This design was run with a modified .lib file in place of the original IHP SG13G2 PDK's. Gate delays, capacitances and power were changed (see the excerpt below), so these are not the results of the original IHP SG13G2. The PDK's .lef, .gds and wire RC files are unchanged.

**config.mk**
```make
export PLATFORM = ihp-sg13g2
export DESIGN_NAME = hfifo
export DESIGN_NICKNAME = d
export VERILOG_FILES = /design/src/rtl/hfifo.sv
export SDC_FILE = /design/constraint.sdc
export NUM_CORES = 1
export LEC_CHECK = 0
export BUFFER_PORTS_ARGS = -buffer_cell sg13g2_buf_2
export CORE_MARGIN = 18
export CORE_UTILIZATION = 31
export DETAILED_ROUTE_END_ITERATION = 6
export LIB_FILES = /design/modified/sg13g2_stdcell_typ_1p20V_25C.lib
export PLACE_DENSITY = 0.56
export SETUP_SLACK_MARGIN = 0.02
export SLEW_MARGIN = 10
export SYNTH_ARGS = -nofsm -noshare
export SYNTH_HDL_FRONTEND = slang
export SYNTH_SLANG_ARGS = --single-unit
```
**constraint.sdc**
```tcl
create_clock -name clk -period 1.9 [get_ports clk]
set_input_delay 0.38 -clock clk [delete_from_list [all_inputs] [get_ports clk]]
set_output_delay 0.38 -clock clk [all_outputs]
set_load 0.005 [all_outputs]
```
**src/rtl/hfifo.sv**
```systemverilog
// hfifo: DEPTH-entry FIFO with four-phase (return-to-zero) req/ack handshakes
// on producer and consumer sides. An optional synchroniser chain sits on r_i
// and on a_o so either side may be asynchronous to clk. The d_o register is a
// holding stage in addition to the DEPTH storage entries.
module hfifo #(
   parameter int             N        = 1,
   parameter int             DEPTH    = 4,
   parameter logic [N-1:0]   RdataVal = {N{1'b0}},
   parameter int             SYNC     = 0
) (
   input  logic                       clk,
   input  logic                       rst,
   input  logic                       r_i,
   output logic                       a_i,
   input  logic [N-1:0]               d_i,
   output logic                       r_o,
   input  logic                       a_o,
   output logic [N-1:0]               d_o,
   output logic [$clog2(DEPTH+1)-1:0] level
);

   localparam int LW = $clog2(DEPTH + 1);
   localparam int PW = (DEPTH > 1) ? $clog2(DEPTH) : 1;
   localparam logic [LW-1:0] DEPTH_LV = LW'(DEPTH);
   localparam logic [PW-1:0] LAST_PTR = PW'(DEPTH - 1);

   localparam logic       IN_IDLE  = 1'b0;
   localparam logic       IN_ACK   = 1'b1;
   localparam logic [1:0] OUT_IDLE = 2'd0;
   localparam logic [1:0] OUT_REQ  = 2'd1;
   localparam logic [1:0] OUT_RTZ  = 2'd2;

   logic             rs;
   logic             as;
   logic             in_state;
   logic [1:0]       out_state;
   logic [PW-1:0]    wptr;
   logic [PW-1:0]    rptr;
   logic [N-1:0]     mem [DEPTH];
   logic             push;
   logic             pop;

   // Pointers wrap explicitly at DEPTH-1 so any DEPTH works.
   function automatic logic [PW-1:0] ptr_inc(input logic [PW-1:0] p);
      if (p == LAST_PTR) begin
         return {PW{1'b0}};
      end else begin
         return p + PW'(1);
      end
   endfunction

   generate
      if (SYNC == 0) begin : g_nosync
         assign rs = r_i;
         assign as = a_o;
      end else begin : g_sync
         logic [SYNC-1:0] r_sync;
         logic [SYNC-1:0] a_sync;
         // Shift chains bringing r_i and a_o into the clk domain.
         always_ff @(posedge clk) begin
            if (rst) begin
               r_sync <= {SYNC{1'b0}};
               a_sync <= {SYNC{1'b0}};
            end else begin
               r_sync[0] <= r_i;
               a_sync[0] <= a_o;
               for (int i = 1; i < SYNC; i++) begin
                  r_sync[i] <= r_sync[i-1];
                  a_sync[i] <= a_sync[i-1];
               end
            end
         end
         assign rs = r_sync[SYNC-1];
         assign as = a_sync[SYNC-1];
      end
   endgenerate

   // Push/pop decisions both use the current level, so a pop never frees a
   // slot for a push at the same edge.
   always_comb begin
      push = 1'b0;
      pop  = 1'b0;
      if ((in_state == IN_IDLE) && rs && (level < DEPTH_LV)) begin
         push = 1'b1;
      end else begin
         push = 1'b0;
      end
      if ((out_state == OUT_IDLE) && (level != {LW{1'b0}})) begin
         pop = 1'b1;
      end else begin
         pop = 1'b0;
      end
   end

   // Storage write; entries are not cleared, reset only discards them via pointers.
   always_ff @(posedge clk) begin
      if (push) begin
         mem[wptr] <= d_i;
      end
   end

   // Input handshake FSM, write pointer; a_i is the state flop itself.
   always_ff @(posedge clk) begin
      if (rst) begin
         in_state <= IN_IDLE;
         wptr     <= {PW{1'b0}};
      end else begin
         case (in_state)
            IN_IDLE: begin
               if (push) begin
                  wptr     <= ptr_inc(wptr);
                  in_state <= IN_ACK;
               end
            end
            IN_ACK: begin
               if (!rs) begin
                  in_state <= IN_IDLE;
               end
            end
            default: in_state <= IN_IDLE;
         endcase
      end
   end

   // Output handshake FSM, read pointer and the d_o holding register.
   always_ff @(posedge clk) begin
      if (rst) begin
         out_state <= OUT_IDLE;
         rptr      <= {PW{1'b0}};
         d_o       <= RdataVal;
      end else begin
         case (out_state)
            OUT_IDLE: begin
               if (pop) begin
                  d_o       <= mem[rptr];
                  rptr      <= ptr_inc(rptr);
                  out_state <= OUT_REQ;
               end
            end
            OUT_REQ: begin
               if (as) begin
                  out_state <= OUT_RTZ;
               end
            end
            OUT_RTZ: begin
               if (!as) begin
                  out_state <= OUT_IDLE;
               end
            end
            default: out_state <= OUT_IDLE;
         endcase
      end
   end

   // Occupancy of the storage array (the d_o register is not counted).
   always_ff @(posedge clk) begin
      if (rst) begin
         level <= {LW{1'b0}};
      end else begin
         case ({push, pop})
            2'b10:   level <= level + LW'(1);
            2'b01:   level <= level - LW'(1);
            default: level <= level;
         endcase
      end
   end

   assign a_i = (in_state == IN_ACK);
   assign r_o = (out_state == OUT_REQ);

endmodule

```
**ihp-sg13g2_excerpts/config.mk**
```make
# From ihp-sg13g2/config.mk (excerpt)
# The design's config.mk overrides what is set with ?=.
export DONT_USE_CELLS += \
sg13g2_lgcp_1 \
sg13g2_sighold \
sg13g2_slgcp_1 \
sg13g2_dfrbp_2
export IO_PLACER_V ?= Metal2
export IO_PLACER_H ?= Metal3
export CORE_MARGIN ?= 17.5
export PLACE_DENSITY ?= 0.65
export MIN_ROUTING_LAYER    ?= Metal2
export MAX_ROUTING_LAYER    ?= Metal5
```
**ihp-sg13g2_excerpts/tech.lef**
```lef
# From ihp-sg13g2/lef/sg13g2_tech.lef (excerpt)
LAYER Metal2
  TYPE ROUTING ;
  DIRECTION VERTICAL ;
  PITCH 0.48 ;
  WIDTH 0.20 ;
END Metal2
LAYER Metal3
  TYPE ROUTING ;
  DIRECTION HORIZONTAL ;
  PITCH 0.42 ;
  WIDTH 0.20 ;
END Metal3
LAYER Metal4
  TYPE ROUTING ;
  DIRECTION VERTICAL ;
  PITCH 0.48 ;
  WIDTH 0.20 ;
END Metal4
LAYER Metal5
  TYPE ROUTING ;
  DIRECTION HORIZONTAL ;
  PITCH 0.42 ;
  WIDTH 0.20 ;
END Metal5
# From ihp-sg13g2/lef/sg13g2_stdcell.lef (excerpt)
SITE CoreSite
  CLASS CORE ;
  SIZE 0.48 BY 3.78 ;
END CoreSite
```
**ihp-sg13g2_excerpts/setRC.tcl**
```tcl
# From ihp-sg13g2/setRC.tcl (excerpt)
# kohm/um and pF/um, for estimates until the routed wires are extracted.
set_layer_rc -layer Metal2 -resistance 2.53519E-03 -capacitance 1.69121E-04
set_layer_rc -layer Metal3 -resistance 1.54329E-03 -capacitance 1.82832E-04
set_layer_rc -layer Metal4 -resistance 6.31424E-04 -capacitance 1.66454E-04
set_layer_rc -layer Metal5 -resistance 6.84051E-04 -capacitance 8.57431E-05
set_wire_rc -signal -resistance 2.07259E-03 -capacitance 1.73072E-04
set_wire_rc -clock -resistance 2.48603E-03 -capacitance 1.44812E-04
```
**ihp-sg13g2_excerpts/modified/cells.lib**
```liberty
/* modified .lib (not the original values) */
/* An excerpt, not the whole library; the values are the modified ones that the flow read. Cells:
   for some kinds of gate, the type with the most total area after synthesis (run 1). It also covers
   part of the worst setup path after layout (run 1). Some of that path's arcs have their delay
   table, with only the index points near the path's slews and loads. Where several tables fit an
   arc's edges, the slowest sets its delay; tables that set no delay on this path are left out.
   Further tables are examples, with their first few index points only. Everything else is left out.
   */
/* /design/modified/sg13g2_stdcell_typ_1p20V_25C.lib (modified) */
library (sg13g2_stdcell_typ_1p20V_25C) {
  delay_model : table_lookup;
  capacitive_load_unit (1,pf);
  leakage_power_unit : "1pW";
  time_unit : "1ns";
  voltage_unit : "1V";
  nom_voltage : 1.2;
  power_lut_template (POWER_7x7ds1) {
    variable_1 : input_transition_time;
    variable_2 : total_output_net_capacitance;
  }
  lu_table_template (TIMING_DELAY_7x7ds1) {
    variable_1 : input_net_transition;
    variable_2 : total_output_net_capacitance;
  }
  power_lut_template (passive_POWER_7x1ds1) {
    variable_1 : input_transition_time;
  }
  cell (sg13g2_a21oi_1) {
    area : 9.072;
    cell_leakage_power : 69.831;
    pin (Y) {
      direction : "output";
      function : "!((A1*A2)+B1)";
      timing () {
        related_pin : "A1";
        timing_sense : negative_unate;
        timing_type : combinational;
        cell_rise (TIMING_DELAY_7x7ds1) {
          index_1 ("0.0186, 0.0966");
          index_2 ("0.001, 0.0234");
          values ( \
            "0.0708344, 0.269842", \
            "0.109698, 0.318855" \
          );
        }
      }
      internal_power () {
        related_pin : "B1";
        rise_power (POWER_7x7ds1) {
          index_1 ("0.0186, 0.0966, 0.174");
          index_2 ("0.001, 0.0234");
          values ( \
            "0.00220478, 0.00264468", \
            "0.00214634, 0.00240001", \
            "0.00229774, 0.00232475" \
          );
        }
      }
    }
    pin (A1) {
      direction : "input";
      capacitance : 0.00313448;
    }
    pin (A2) {
      direction : "input";
      capacitance : 0.00317147;
    }
    pin (B1) {
      direction : "input";
      capacitance : 0.00299342;
    }
  }
  cell (sg13g2_and3_1) {
    area : 12.7008;
    pin (X) {
      direction : "output";
      function : "(A*B*C)";
      timing () {
        related_pin : "C";
        timing_sense : positive_unate;
        timing_type : combinational;
        cell_rise (TIMING_DELAY_7x7ds1) {
          index_1 ("0.0186, 0.0966, 0.174, 0.3294");
          index_2 ("0.001, 0.0234");
          values ( \
            "0.128708, 0.222905", \
            "0.165, 0.260014", \
            "0.190974, 0.28781", \
            "0.2306, 0.331171" \
          );
        }
      }
    }
    pin (A) {
      direction : "input";
      capacitance : 0.00197786;
    }
    pin (B) {
      direction : "input";
      capacitance : 0.00196124;
    }
    pin (C) {
      direction : "input";
      capacitance : 0.00196753;
    }
  }
  cell (sg13g2_and4_1) {
    area : 14.5152;
    cell_leakage_power : 75.9545;
    pin (X) {
      direction : "output";
      function : "(A*B*C*D)";
    }
    pin (A) {
      direction : "input";
      capacitance : 0.00184842;
    }
    pin (B) {
      direction : "input";
      capacitance : 0.00194672;
    }
    pin (C) {
      direction : "input";
      capacitance : 0.00194313;
    }
    pin (D) {
      direction : "input";
      capacitance : 0.00194934;
    }
  }
  cell (sg13g2_buf_8) {
    area : 23.5872;
    cell_leakage_power : 374.053;
    pin (X) {
      direction : "output";
      function : "A";
      timing () {
        related_pin : "A";
        timing_sense : positive_unate;
        timing_type : combinational;
        cell_rise (TIMING_DELAY_7x7ds1) {
          index_1 ("0.0186, 0.0966");
          index_2 ("0.001, 0.1872, 0.312");
          values ( \
            "0.0664858, 0.153166, 0.205368", \
            "0.111477, 0.199557, 0.251581" \
          );
        }
      }
    }
    pin (A) {
      direction : "input";
      capacitance : 0.00693828;
    }
  }
  cell (sg13g2_dfrbpq_1) {
    area : 48.9888;
    cell_leakage_power : 245.048;
    pin (Q) {
      direction : "output";
      function : "IQ";
      timing () {
        related_pin : "CLK";
        timing_sense : non_unate;
        timing_type : rising_edge;
        cell_fall (TIMING_DELAY_7x7ds1) {
          index_1 ("0.0186, 0.0966");
          index_2 ("0.0234, 0.039, 0.0648");
          values ( \
            "0.361774, 0.421655, 0.520486", \
            "0.427056, 0.487173, 0.585953" \
          );
        }
      }
    }
    pin (CLK) {
      direction : "input";
      capacitance : 0.00235423;
      internal_power () {
        rise_power (passive_POWER_7x1ds1) {
          index_1 ("0.0186, 0.0966, 0.174");
          values ( \
            "0.0100526, 0.00970106, 0.00972508" \
          );
        }
      }
    }
    pin (D) {
      direction : "input";
      capacitance : 0.00120668;
    }
    pin (RESET_B) {
      direction : "input";
      capacitance : 0.00432366;
    }
    ff (IQ,IQN) {
      clear : "RESET_B'";
      clocked_on : "CLK";
      next_state : "D";
    }
  }
  cell (sg13g2_inv_1) {
    area : 5.4432;
    cell_leakage_power : 30.8716;
    pin (Y) {
      direction : "output";
      function : "!(A)";
      timing () {
        related_pin : "A";
        timing_sense : negative_unate;
        timing_type : combinational;
        cell_rise (TIMING_DELAY_7x7ds1) {
          index_1 ("0.0186, 0.0966, 0.174");
          index_2 ("0.001, 0.0234, 0.039");
          values ( \
            "0.0329035, 0.135835, 0.205019", \
            "0.0637334, 0.203806, 0.275747", \
            "0.0791349, 0.257648, 0.337979" \
          );
        }
      }
    }
    pin (A) {
      direction : "input";
      capacitance : 0.00278143;
    }
  }
  cell (sg13g2_mux2_1) {
    area : 18.144;
    cell_leakage_power : 184.754;
    pin (X) {
      direction : "output";
      function : "(!S*A0)+(S*A1)";
      timing () {
        related_pin : "S";
        timing_sense : negative_unate;
        timing_type : combinational;
        when : "(A0 * !A1)";
        cell_rise (TIMING_DELAY_7x7ds1) {
          index_1 ("0.0186, 0.0966");
          index_2 ("0.001, 0.0234");
          values ( \
            "0.183744, 0.293838", \
            "0.236692, 0.346952" \
          );
        }
      }
      internal_power () {
        related_pin : "S";
        rise_power (POWER_7x7ds1) {
          index_1 ("0.0186, 0.0966, 0.174");
          index_2 ("0.001, 0.0234");
          values ( \
            "0.00698911, 0.00728217", \
            "0.00691878, 0.00719698", \
            "0.00689476, 0.00711844" \
          );
        }
      }
    }
    pin (A0) {
      direction : "input";
      capacitance : 0.00325324;
    }
    pin (A1) {
      direction : "input";
      capacitance : 0.00337499;
    }
    pin (S) {
      direction : "input";
      capacitance : 0.00590886;
    }
  }
  cell (sg13g2_nand2b_2) {
    area : 14.5152;
    pin (Y) {
      direction : "output";
      function : "!(!A_N*B)";
      timing () {
        related_pin : "B";
        timing_sense : negative_unate;
        timing_type : combinational;
        cell_fall (TIMING_DELAY_7x7ds1) {
          index_1 ("0.0186, 0.0966, 0.174");
          index_2 ("0.001, 0.0468, 0.078");
          values ( \
            "0.0365703, 0.171698, 0.260438", \
            "0.0645694, 0.2266, 0.316342", \
            "0.0801237, 0.274319, 0.369526" \
          );
        }
      }
    }
    pin (A_N) {
      direction : "input";
      capacitance : 0.00197971;
    }
    pin (B) {
      direction : "input";
      capacitance : 0.00505409;
    }
  }
  cell (sg13g2_nand3_1) {
    area : 9.072;
    cell_leakage_power : 57.542;
    pin (Y) {
      direction : "output";
      function : "!(A*B*C)";
    }
    pin (A) {
      direction : "input";
      capacitance : 0.00259179;
    }
    pin (B) {
      direction : "input";
      capacitance : 0.00270854;
    }
    pin (C) {
      direction : "input";
      capacitance : 0.00268125;
    }
  }
  cell (sg13g2_nor2_2) {
    area : 10.8864;
    pin (Y) {
      direction : "output";
      function : "!(A+B)";
      timing () {
        related_pin : "A";
        timing_sense : negative_unate;
        timing_type : combinational;
        cell_rise (TIMING_DELAY_7x7ds1) {
          index_1 ("0.0186, 0.0966, 0.174");
          index_2 ("0.001, 0.0234, 0.039, 0.0648");
          values ( \
            "0.0453038, 0.122133, 0.174294, 0.260177", \
            "0.0721373, 0.157433, 0.210509, 0.296878", \
            "0.085779, 0.184839, 0.241011, 0.3291" \
          );
        }
      }
    }
    pin (A) {
      direction : "input";
      capacitance : 0.00458462;
    }
    pin (B) {
      direction : "input";
      capacitance : 0.00442741;
    }
  }
  cell (sg13g2_nor3_1) {
    area : 9.072;
    cell_leakage_power : 64.6572;
    pin (Y) {
      direction : "output";
      function : "!(A+B+C)";
    }
    pin (A) {
      direction : "input";
      capacitance : 0.00237867;
    }
    pin (B) {
      direction : "input";
      capacitance : 0.00238759;
    }
    pin (C) {
      direction : "input";
      capacitance : 0.00229002;
    }
  }
  cell (sg13g2_o21ai_1) {
    area : 9.072;
    cell_leakage_power : 97.5128;
    pin (Y) {
      direction : "output";
      function : "!((A1+A2)*B1)";
      timing () {
        related_pin : "A1";
        timing_sense : negative_unate;
        timing_type : combinational;
        cell_rise (TIMING_DELAY_7x7ds1) {
          index_1 ("0.0186, 0.0966");
          index_2 ("0.001, 0.0234, 0.039");
          values ( \
            "0.0895676, 0.29966, 0.443519", \
            "0.127767, 0.343083, 0.48732" \
          );
        }
      }
    }
    pin (A1) {
      direction : "input";
      capacitance : 0.00323669;
    }
    pin (A2) {
      direction : "input";
      capacitance : 0.00320698;
    }
    pin (B1) {
      direction : "input";
      capacitance : 0.00308124;
    }
  }
  cell (sg13g2_or3_1) {
    area : 12.7008;
    cell_leakage_power : 85.3461;
    pin (X) {
      direction : "output";
      function : "(A+B+C)";
      timing () {
        related_pin : "A";
        timing_sense : positive_unate;
        timing_type : combinational;
        cell_rise (TIMING_DELAY_7x7ds1) {
          index_1 ("0.0186, 0.0966");
          index_2 ("0.001, 0.0234");
          values ( \
            "0.0645564, 0.132197", \
            "0.105442, 0.173477" \
          );
        }
      }
    }
    pin (A) {
      direction : "input";
      capacitance : 0.00277583;
    }
    pin (B) {
      direction : "input";
      capacitance : 0.00270456;
    }
    pin (C) {
      direction : "input";
      capacitance : 0.0025713;
    }
  }
  cell (sg13g2_tiehi) {
    area : 7.2576;
    cell_leakage_power : 34.259;
    pin (L_HI) {
      direction : "output";
      function : "1";
    }
  }
  cell (sg13g2_xnor2_1) {
    area : 14.5152;
    cell_leakage_power : 112.965;
    pin (Y) {
      direction : "output";
      function : "!(A^B)";
      timing () {
        related_pin : "A";
        timing_sense : non_unate;
        timing_type : combinational;
        cell_rise (TIMING_DELAY_7x7ds1) {
          index_1 ("0.0186, 0.0966");
          index_2 ("0.001, 0.0234");
          values ( \
            "0.0810502, 0.277758", \
            "0.122087, 0.325689" \
          );
        }
      }
    }
    pin (A) {
      direction : "input";
      capacitance : 0.00618397;
    }
    pin (B) {
      direction : "input";
      capacitance : 0.00559714;
    }
  }
}
```
# results with the modified .lib
# The excerpt's cells in the synthesized netlist (run 1)
# synth_cell_usage
cell_type,n,total_area_um2
dfrbpq_1,15,734.8
mux2_1,4,72.6
a21oi_1,6,54.4
nor3_1,5,45.4
nand3_1,4,36.3
and4_1,2,29.0
xnor2_1,2,29.0
or3_1,2,25.4
buf_8,1,23.6
inv_1,4,21.8
o21ai_1,2,18.1
nand2b_2,1,14.5
and3_1,1,12.7
nor2_2,1,10.9
tiehi,1,7.3
types not in the excerpt (15),25,263.1
total,76,1398.9

# Cell delays on the worst setup path of the routed design (run 1)
# Extracted parasitics: loads include the wires, and delays are computed at the effective capacitance, not at the whole load.
# layout_path_start
kind,reg2reg
launch_clock_arrival_ns,0.2110
# layout_path_arcs
cell_type,pins,edge_in_out,input_wire_delay_ns,in_slew_ns,output_load_pF,arc_delay_ns
dfrbpq_1,CLK->Q,rise->fall,0.0000,0.0580,0.0249,0.4002
nor2_2,A->Y,fall->rise,0.0003,0.1419,0.0295,0.1946
and3_1,C->X,rise->rise,0.0003,0.1637,0.0152,0.2484
nand2b_2,B->Y,rise->fall,0.0001,0.0981,0.0117,0.1029
mux2_1,S->X,fall->rise,0.0001,0.0773,0.0017,0.2271
# layout_capture
arrival_time_ns,1.3852
t_required_ns,1.8982
setup_slack_ns,0.5130

# results with the modified .lib
==> impl_results.md, run 1 <==
* Outcome: completed
* Cells on worst reg2reg path at 4
* Hold-fix buffers at CTS at 0
* Combined buffer and inverter count along the critical path at 0
* Worst setup path start: level[2]$_SDFFE_PP0P_
* Slew Limit Fails at 0
* Number of core rows at 17
* Skew-Pair Late Insertion Delay at 210 ps
* Die X-Extent at 103 microns
* Leakage at 99.1 nW
* Count of maximum capacitance violations at 0
* Sum of routed wire segments on Metal2 at 1060 microns
* Amount of wire on Metal4 after detailed routing at 33 microns
* Area of the die at 10,600 sq um
* Count of antenna diodes in the layout at 0
* Transition time at the pin with the least slew margin at 232 ps
* Drt pass-1 iters at 4
* N_taps at 0
* Worst min-delay path class: primary input to register
* Number of H-tree levels at 2
* Via count of the first global-routing pass at 608
* Number of synthesized register bits at 15
* Layout area overhead at 16.1%
* Most frequent cells in the layout: 15 x sg13g2_dfrbpq_1, 15 x sg13g2_tiehi, 15 x sg13g2_buf_2, 6 x sg13g2_a21oi_1
* Final Hold Viols at 0
* Clock Skew at 9.37 ps
* Number of max-fanout violations in the final report at 0
* Instance count after placement with tap cells included at 100
* RePlAce Congestion at 0.473
* Total Routing Usage GR at 3.15%
* Startpoint type of the worst setup path: register
* Required time at the worst-slack endpoint at 1900 ps
* Rel. slew slack at 90.7%
* Worst-path maximum fanout at 8
* Filler cell count in the final layout at 287
* CTS max path bufs at 2
* Hold_ws at 348 ps
* Metal2 global-route usage at 8.44%
* VDD IR-drop max at 1.45 mV
* TritonCTS Buffers at 5
* Die Y at 103 microns
* Cell area after synthesis at 1400 sq um
* Fraction of layout cells with a size suffix above 1 at 17.0%
* Wire length on Metal3 at 875 microns
* Placed wire-length estimate at 1520 microns
* Global-route wire length before repair at 3520 microns
* Chain of cells forming the critical path: nor2_2 > and3_1 > nand2b_2 > mux2_1
* Setup total negative slack at 0 ps
* Number of antenna violations at the first check in global routing at 0
* Post-CTS sizing at 0
* Root Driver: sg13g2_buf_2
* Drc violations at 0
* Final instance count without filler cells at 106
* Top Family by Delay on Critical Path: simple AND/OR/NAND/NOR gates
* Avg Cell Area, Syn at 18.4 sq um
* Achievable frequency at 721 MHz
* Total core area at 4290 sq um
* Fraction of Metal4 tracks used by global routing at 0%
* Final setup viols at 0
* Fraction of the yosys area taken by sequential cells at 52.5%
* Metal3 Use GR at 4.69%
* Total Wirelength at 1970 microns
* Port Buffer Count at 10
* Count of pins on the block boundary at 11
* Maximum number of pins on one net before global-route repair at 9
* Initial cell density of the core at 32.6%
* Worst min-delay path startpoint: rst
* Cell count of the worst hold path at 2
* Tmin final at 1390 ps
* Critical path's slowest cell: sg13g2_dfrbpq_1
* Syn. warnings at 1
* Routed wire per std cell at 18.6 microns
* Post-detailed-route count of antenna-violating nets at 0
* Unrepaired setup endpoints after global routing: false
* Reg2reg start: level[2]$_SDFFE_PP0P_
* Highest-utilization routing layer at the global route stage: Metal2
* Vias at 575
* Crit path capture type: register
* Power density over cell area at 379 nW/um^2
* Total global routing overflow at 0
* Worst slack after detailed placement at 502 ps
* Final net count at 112
* Register clock-pin slew on the reported worst setup and hold paths at 60 ps
* Initial detailed-routing violation count at 29
* Worst setup path category: register to register
* Largest stage delay, worst path at 400 ps
* Routed vias/inst at 5.42
* Distinct cell type count after synthesis at 30
* Post-route fraction of the period consumed by the critical path at 73.0%
* TritonCTS clock tree: built
* Arrival time at the worst endpoint at 1390 ps
* Cells after Synth at 76
* Final setup margin at 513 ps
* Post-CTS setup repair buffer count at 0
* Critical path depth at 4
* TritonCTS Sinks at 15
[layout make-up]
type / count / area (sq um) / share of cell area [%]
inverters: 4 / 21.8 / 1.34
multi-input cells: 53 / 595 / 36.6
clock inverters: 1 / 5.44 / 0.335
repair buffers: 13 / 112 / 6.93
flip-flops and latches: 15 / 735 / 45.3
clock buffers: 5 / 45.4 / 2.79
tie cells: 15 / 109 / 6.70
[worst register-to-register path: cells and delay by family, from the launching register on]
kind             cells  stage delay, ps
multiplexers         1             230
flip-flops           1             400
AND/OR/NAND/NOR      3             540
[Yosys cell counts]
library cell	number	area share [%]
sg13g2_a21o_1	1	0.91
sg13g2_a21oi_1	6	3.9
sg13g2_a22oi_1	1	0.78
sg13g2_and2_1	2	1.3
sg13g2_and3_1	1	0.91
sg13g2_and4_1	2	2.1
sg13g2_buf_1	1	0.52
sg13g2_buf_2	1	0.65
sg13g2_buf_8	1	1.7
sg13g2_dfrbpq_1	15	53
sg13g2_inv_1	4	1.6
sg13g2_mux2_1	4	5.2
sg13g2_mux4_1	1	2.7
sg13g2_nand2_1	4	2.1
sg13g2_nand2_2	1	0.78
sg13g2_nand2b_1	2	1.3
sg13g2_nand2b_2	1	1.0
sg13g2_nand3_1	4	2.6
sg13g2_nand3b_1	1	0.91
sg13g2_nor2_1	4	2.1
sg13g2_nor2_2	1	0.78
sg13g2_nor2b_1	1	0.65
sg13g2_nor3_1	5	3.2
sg13g2_nor4_1	1	0.78
sg13g2_o21ai_1	2	1.3
sg13g2_or2_1	2	1.3
sg13g2_or3_1	2	1.8
sg13g2_tiehi	1	0.52
sg13g2_xnor2_1	2	2.1
sg13g2_xor2_1	2	2.1
[routing by layer]
| metal | vias to the layer above | part of all wire, % |
|---|---|---|
| Metal1 | 317 | - |
| Metal2 | 250 | 54 |
| Metal3 | 8 | 44 |
| Metal4 | 0 | 1.7 |
| Metal5 | - | 0 |
[cells by family (layout without fill, tap and decap cells)]
logic type,after synthesis,after routing,synth area share (%)
AND/OR/NAND/NOR,34,34,23.6
flip-flops,15,15,52.5
AO/OA/AOI/OAI,10,10,6.87
buffers and inverters,7,23,4.41
multiplexers,5,5,7.91
XOR/XNOR,4,4,4.15
other,1,15,0.519
[report_power, final]
part,internal (mW),switching (mW)
Clock,0.0403,0.0627
Sequential,0.433,0.0175
Combinational,0.0351,0.0271
[registers in the layout, summed over array words and instances, names as in the netlist]
| register | count |
|---|---|
| out_state | 2 |
| level | 3 |
| d_o | 1 |
| wptr | 2 |
| mem | 4 |
| a_i | 1 |
| rptr | 2 |
[stage by stage]
| stage | area [sq um] | utilization, % | total power, mW |
|---|---|---|---|
| 3_3_place_gp | 1570 | 36.7 | 0.519 |
| 5_1_grt | 1620 | 37.9 | 0.656 |
| 4_1_cts | 1620 | 37.9 | 0.625 |
| 3_5_place_dp | 1570 | 36.7 | 0.520 |
| 2_1_floorplan | 1500 | - | 0.501 |
| 6_report | 1620 | 37.9 | 0.616 |
[worst paths after layout]
kind | to | slack [ps]
max | mem[1]$_DFFE_PP_ | 510
min | wptr[0]$_SDFFE_PP0P_ | 350
max reg2reg | mem[1]$_DFFE_PP_ | 510
min reg2reg | d_o$_SDFFE_PP0P_ | 530
Note: power is estimated with default switching activity, not from simulation.
==> run 2, diff against run 1 <==
==> constraint.sdc (replaced) <==
create_clock -name clk -period 1.37 [get_ports clk]
set_input_delay 0.274 -clock clk [delete_from_list [all_inputs] [get_ports clk]]
set_output_delay 0.274 -clock clk [all_outputs]
set_load 0.005 [all_outputs]
# results with the modified .lib
==> run 2 against run 1 <==
Global-route usage is 0.12 points higher. Fmax is 8.4% higher. Clock power is 44% higher. Combinational power is 51% higher. Routed wire length is 12% higher. Sequential share of layout area is 1.0 points lower. Final cell count is 2.8% higher. Die area stayed put. First-iteration DRC count stayed put. Via count is 4.3% higher. Critical path type unchanged. Largest power group unchanged. Highest routed layer unchanged.
==> impl_results.md, run 2 (synthesis results as in run 1) <==
* Outcome: completed
* Drt pass-1 iters at 4
* Worst setup path category: register to register
* TritonCTS Buffers at 5
* Initial cell density of the core at 32.6%
* Transition time at the pin with the least slew margin at 192 ps
* TritonCTS Sinks at 15
* Leakage at 98.0 nW
* Routed vias/inst at 5.50
* Final Hold Viols at 0
* Unrepaired setup endpoints after global routing: false
* Final setup viols at 0
* Number of antenna violations at the first check in global routing at 0
* Setup total negative slack at 0 ps
* Share of total power in sequential cells at 72.1%
* CTS max path bufs at 2
* Worst min-delay path class: primary input to register
* Required time at the worst-slack endpoint at 1380 ps
* Total core area at 4290 sq um
* N_taps at 0
* Tmin final at 1280 ps
* Most frequent cells in the layout: 15 x sg13g2_tiehi, 15 x sg13g2_buf_2, 11 x sg13g2_dfrbpq_1, 6 x sg13g2_a21oi_1
* Skew-Pair Late Insertion Delay at 220 ps
* Final net count at 115
* RePlAce Congestion at 0.454
* Switching power share of the total at 18.3%
* VDD IR-drop max at 2.95 mV
* Total internal power at 0.708 mW
* Power density over cell area at 517 nW/um^2
* Die Y at 103 microns
* Worst-path maximum fanout at 8
* Initial detailed-routing violation count at 29
* Number of H-tree levels at 2
* Routed wire per std cell at 20.2 microns
* Power spent charging and discharging nets at 0.159 mW
* Global-route wire length before repair at 3540 microns
* Number of core rows at 17
* Achievable frequency at 781 MHz
* Clock Skew at 10.2 ps
* Min-Delay Endpoint: wptr[0]$_SDFFE_PP0P_
* Largest registers: mem (4), level (3)
* Total global routing overflow at 0
* Final instance count without filler cells at 109
* Cells on worst reg2reg path at 4
* Cell count of the worst hold path at 2
* Most flop-heavy register: mem
* Pwr Total at 0.867 mW
* Arrival time at the worst endpoint at 1290 ps
* Port Buffer Count at 10
* Slew Limit Fails at 0
* Post-detailed-route count of antenna-violating nets at 0
* TritonCTS clock tree: built
* Die X-Extent at 103 microns
* Placed cell area at 1590 sq um
* Hold-fix buffers at CTS at 0
* Combinational group share of total power at 10.8%
* Maximum number of pins on one net before global-route repair at 9
* Register clock-pin slew on the reported worst setup and hold paths at 60 ps
* Number of max-fanout violations in the final report at 0
* Fraction of layout cells with a size suffix above 1 at 23.9%
* Area of the die at 10,600 sq um
* Post-route standard cell area excluding fillers at 1680 sq um
* Via count of the first global-routing pass at 590
* Total Wirelength at 2200 microns
* Count of pins on the block boundary at 11
* Instance count after placement with tap cells included at 102
* Layout area overhead at 20.0%
* Reg2reg start: a_i$_SDFF_PP0_
* Vias at 600
* Post-route fraction of the period consumed by the critical path at 93.4%
* Register-to-register path setup slack at 90 ps
* Count of antenna diodes in the layout at 0
* Rel. slew slack at 92.3%
* Crit path capture type: register
* Startpoint type of the worst setup path: register
* Root Driver: sg13g2_buf_2
* Flip-flop count of the largest register, all copies and words added at 4
* Placed wire-length estimate at 1600 microns
* Worst min-delay path startpoint: rst
* Count of maximum capacitance violations at 0
* Total Routing Usage GR at 3.27%
* Drc violations at 0
* Critical R2R Capture: mem[2]$_DFFE_PP_
* Share of total power in the clock network at 17.1%
## run 2: cell types whose count changed in the layout (fill, tap and decap cells not counted)
| cell | delta |
|---|---|
| sg13g2_and2_1 | -1 |
| sg13g2_dfrbpq_2 | +4 |
| sg13g2_dfrbpq_1 | -4 |
| sg13g2_buf_8 | +1 |
| sg13g2_nand2_1 | -1 |
| sg13g2_and2_2 | +1 |
| sg13g2_nor2_2 | +1 |
| sg13g2_buf_1 | +2 |
| sg13g2_nand2_2 | +1 |
| sg13g2_nor2_1 | -1 |
## run 2: worst max-delay path: stages (launching register included)
cell,delay [ps]
sg13g2_dfrbpq_2,350
sg13g2_nor2_2,140
sg13g2_and2_2,190
sg13g2_nand3b_1,140
sg13g2_mux2_1,250
## run 2: how the worst max path moves through the flow
stage                                         start               endpoint  slack (ps)
after floorplan               level[2]$_SDFFE_PP0P_       mem[2]$_DFFE_PP_          80
after global placement        level[2]$_SDFFE_PP0P_   rptr[0]$_SDFFE_PP0P_         100
after detailed placement  out_state[0]$_SDFFE_PP0P_   rptr[0]$_SDFFE_PP0P_          60
after CTS                 out_state[0]$_SDFFE_PP0P_   rptr[0]$_SDFFE_PP0P_          20
after global routing                 a_i$_SDFF_PP0_  level[0]$_SDFFE_PP0P_          20
final                                a_i$_SDFF_PP0_       mem[2]$_DFFE_PP_          90
## run 2: final cells by class
cell class,count,area [sq um]
Clock buffer,5,45.4
Sequential cell,15,742
Clock inverter,1,5.44
Fill cell,283,2610
Multi-Input combinational cell,53,604
Tie cell,15,109
Inverter,4,21.8
Timing Repair Buffer,16,151
## run 2: timing repair
action | 4_1_cts | 5_1_grt
resized for setup | 1 | 9
setup buffers | 0 | 1
endpoints found under the setup margin | 1 | 10
pin swaps | 0 | 3
## run 2: power groups by stage
stage | Sequential, mW | Clock (mW) | Combinational (mW)
after floorplan | 0.627 | 0 | 0.0674
after global placement | 0.633 | 0 | 0.0875
after detailed placement | 0.634 | 0 | 0.0904
after CTS | 0.625 | 0.153 | 0.0917
after global routing | 0.631 | 0.174 | 0.107
final | 0.625 | 0.148 | 0.0940
## run 2: per-layer routing
metal / track usage [%] / wire [microns] / vias to the layer above
Metal1: - / - / 324
Metal2: 8.67 / 1160 / 261
Metal3: 4.92 / 952 / 15
Metal4: 0 / 94 / 0
Metal5: 0 / 0 / -
## run 2: through the flow
| step | util, % | worst slack, ps | hold slack, ps |
|---|---|---|---|
| floorplan | - | 78.7 | 426 |
| global placement | 37.0 | 101 | 503 |
| detailed placement | 37.0 | 59.0 | 507 |
| CTS | 38.3 | 23.5 | 277 |
| global route | 39.1 | 22.3 | 270 |
| finish | 39.1 | 89.9 | 273 |
==> run 3, diff against run 2 <==
--- a/config.mk
+++ b/config.mk
@@ -5,6 +5,7 @@
 export SDC_FILE = /design/constraint.sdc
 export NUM_CORES = 1
 export LEC_CHECK = 0
+export ABC_AREA = 1
 export BUFFER_PORTS_ARGS = -buffer_cell sg13g2_buf_2
 export CORE_MARGIN = 18
 export CORE_UTILIZATION = 31
# results with the modified .lib
==> run 3 against run 2 <==
First-iteration DRC count fell by 45%. Final cell count up 23%. Sequential cell count unchanged.
==> impl_results.md, run 3 <==
* Via count of the first global-routing pass at 665
* Startpoint type of the worst setup path: register
* Hold_ws at 280 ps
* Power density over cell area at 723 nW/um^2
* Most numerous cell in the Yosys netlist: sg13g2_nor2_1
* N_taps at 0
* Worst setup path category: register to register
* Share of total power in the clock network at 11.9%
* Root Driver: sg13g2_buf_2
* Top cell type by total area after synthesis: sg13g2_dfrbpq_1
* CTS max path bufs at 2
* Die X-Extent at 103 microns
* Termination of the worst setup path: mem[2]$_DFFE_PP_
* Final setup viols at 0
* Placed wire-length estimate at 1590 microns
* Transition time at the pin with the least slew margin at 231 ps
* RePlAce Congestion at 0.452
* Global-route wire length before repair at 3500 microns
* Final instance count without filler cells at 134
* Outcome: completed
* Reg2reg start: a_i$_SDFF_PP0_
* Post-detailed-route count of antenna-violating nets at 0
* Most flop-heavy register: mem
* Drt pass-1 iters at 4
* Skew-Pair Late Insertion Delay at 210 ps
* Total Wirelength at 2070 microns
* Number of synthesized register bits at 15
* Cells on worst reg2reg path at 5
* Clock Skew at 7.93 ps
* Worst min-delay path class: primary input to register
* Initial cell density of the core at 32.6%
* Hold-fix buffers at CTS at 0
* Slew Limit Fails at 0
* Instance count after placement with tap cells included at 122
* Placed cell area at 1600 sq um
* Total global routing overflow at 0
* Cells after Synth at 97
* Switching power share of the total at 27.2%
* Routed wire per std cell at 15.5 microns
* Synth Flop Type: sg13g2_dfrbpq_1
* Avg Cell Area, Syn at 14.4 sq um
* Number of H-tree levels at 2
* Maximum number of pins on one net before global-route repair at 9
* Layout area overhead at 21.8%
* Register-to-register path setup slack at 130 ps
* Layout Utilization at 39.7%
* Area of the die at 10,600 sq um
* Count of maximum capacitance violations at 0
* Tmin final at 1240 ps
* Largest registers: mem (4), level (3)
* Area fraction of the dominant cell type after synthesis at 52.5%
* Fraction of layout cells with a size suffix above 1 at 20.1%
* Arrival time at the worst endpoint at 1230 ps
* TritonCTS clock tree: built
* Count of antenna diodes in the layout at 0
* Number of core rows at 17
* Count of pins on the block boundary at 11
* Vias at 650
* Drc violations at 0
* Total Routing Usage GR at 3.10%
* Number of max-fanout violations in the final report at 0
* Achievable frequency at 804 MHz
* Power spent charging and discharging nets at 0.335 mW
* Port Buffer Count at 10
* Distinct cell type count after synthesis at 17
* Pwr Total at 1.23 mW
* Leakage at 96.0 nW
* Rel. slew slack at 90.8%
* Most instantiated cells after synthesis: 20 x sg13g2_nor2_1, 15 x sg13g2_dfrbpq_1, 13 x sg13g2_nor3_1
* Total internal power at 0.897 mW
* Flip-flop count of the largest register, all copies and words added at 4
* Fraction of the yosys area taken by sequential cells at 52.5%
* TritonCTS Sinks at 15
* Initial detailed-routing violation count at 16
* Total core area at 4290 sq um
* Share of total power in sequential cells at 59.4%
* Required time at the worst-slack endpoint at 1360 ps
* Routed vias/inst at 4.85
* VDD IR-drop max at 5.62 mV
* Post-route standard cell area excluding fillers at 1700 sq um
* Worst setup path start: a_i$_SDFF_PP0_
* Cell area after synthesis at 1400 sq um
* Combinational group share of total power at 28.7%
* Crit path capture type: register
* Final net count at 140
* TritonCTS Buffers at 5
* Number of antenna violations at the first check in global routing at 0
* Post-route fraction of the period consumed by the critical path at 90.8%
* Most frequent cells in the layout: 20 x sg13g2_nor2_1, 15 x sg13g2_dfrbpq_1, 15 x sg13g2_tiehi, 15 x sg13g2_buf_2, 13 x sg13g2_inv_1
* Syn. warnings at 1
* Die Y at 103 microns
* Top cells by area in the synthesized netlist: sg13g2_dfrbpq_1 53%, sg13g2_nor2_1 10%, sg13g2_nor3_1 8.4%
* Commonest non-fill, non-tap cell in the layout: sg13g2_nor2_1
* Critical R2R Capture: mem[2]$_DFFE_PP_
* Worst-path maximum fanout at 4
* Final Hold Viols at 0
* Register clock-pin slew on the reported worst setup and hold paths at 50 ps
[run 3: changes by cell type after synthesis, sizes merged, moves of 2 or more]
cell   delta
and4      -2
mux2      -4
xnor2     -2
nand2     +2
nor2b     +3
or3       -2
inv      +12
buf       -3
nor2     +19
nor3      +9
xor2      -2
and2      -2
[run 3: area by class of cell]
class / instances / area (sq um)
multi-input cells: 65 / 570
fillers: 289 / 2580
clock buffers: 5 / 45.4
repair buffers: 17 / 142
tie cells: 15 / 109
clock inverters: 1 / 5.44
flip-flops and latches: 15 / 735
inverters: 16 / 98.0
[run 3: critical path, stage by stage, from the launching register on]
cell and delay (ps):
sg13g2_dfrbpq_1 340, sg13g2_nor3_2 200, sg13g2_inv_2 130, sg13g2_nor3_1 180, sg13g2_nand2_1 110, sg13g2_o21ai_1 60
[run 3: per-layer routing]
metal   wire length (microns)  vias to the layer above  track usage (%)
Metal1                      -                      379                -
Metal2                   1120                      267             7.61
Metal3                    933                        4             5.13
Metal4                     18                        0                0
Metal5                      0                        -                0
[run 3: timing repair]
action | CTS | global route
setup endpoints to repair | 0 | 9
hold endpoints to repair | 0 | 0
resized for setup | 0 | 2
setup buffers | 0 | 6
[run 3: power by group through the flow]
stage	clock [mW]	combinational, mW	sequential, mW
2_1_floorplan	0	0.240	0.733
3_3_place_gp	0	0.323	0.742
3_5_place_dp	0	0.322	0.743
4_1_cts	0.157	0.323	0.734
5_1_grt	0.169	0.417	0.744
6_report	0.146	0.353	0.733
[run 3: how the worst min path moves through the flow]
stage	startpoint	end	slack (ps)	cells past startpoint
floorplan	rst	out_state[0]$_SDFFE_PP0P_	360	1
global placement	a_i$_SDFF_PP0_	a_i$_SDFF_PP0_	480	2
detailed placement	mem[3]$_DFFE_PP_	mem[3]$_DFFE_PP_	490	2
CTS	r_i	a_i$_SDFF_PP0_	270	3
global route	r_i	a_i$_SDFF_PP0_	260	3
finish	r_i	a_i$_SDFF_PP0_	280	3
[run 3: cell families after synthesis]
kind of cell	synth area share (%)
AND/OR/NAND/NOR	34.1
AO/OA/AOI/OAI	5.84
flip-flops	52.5
other	0.519
buffers and inverters	7.00
[run 3: through the flow]
stage	TNS, ps	worst slack (ps)
after detailed placement	0	106
after floorplan	0	254
after CTS	0	109
after global routing	-4.18	-4.18
after global placement	0	149
final	0	126
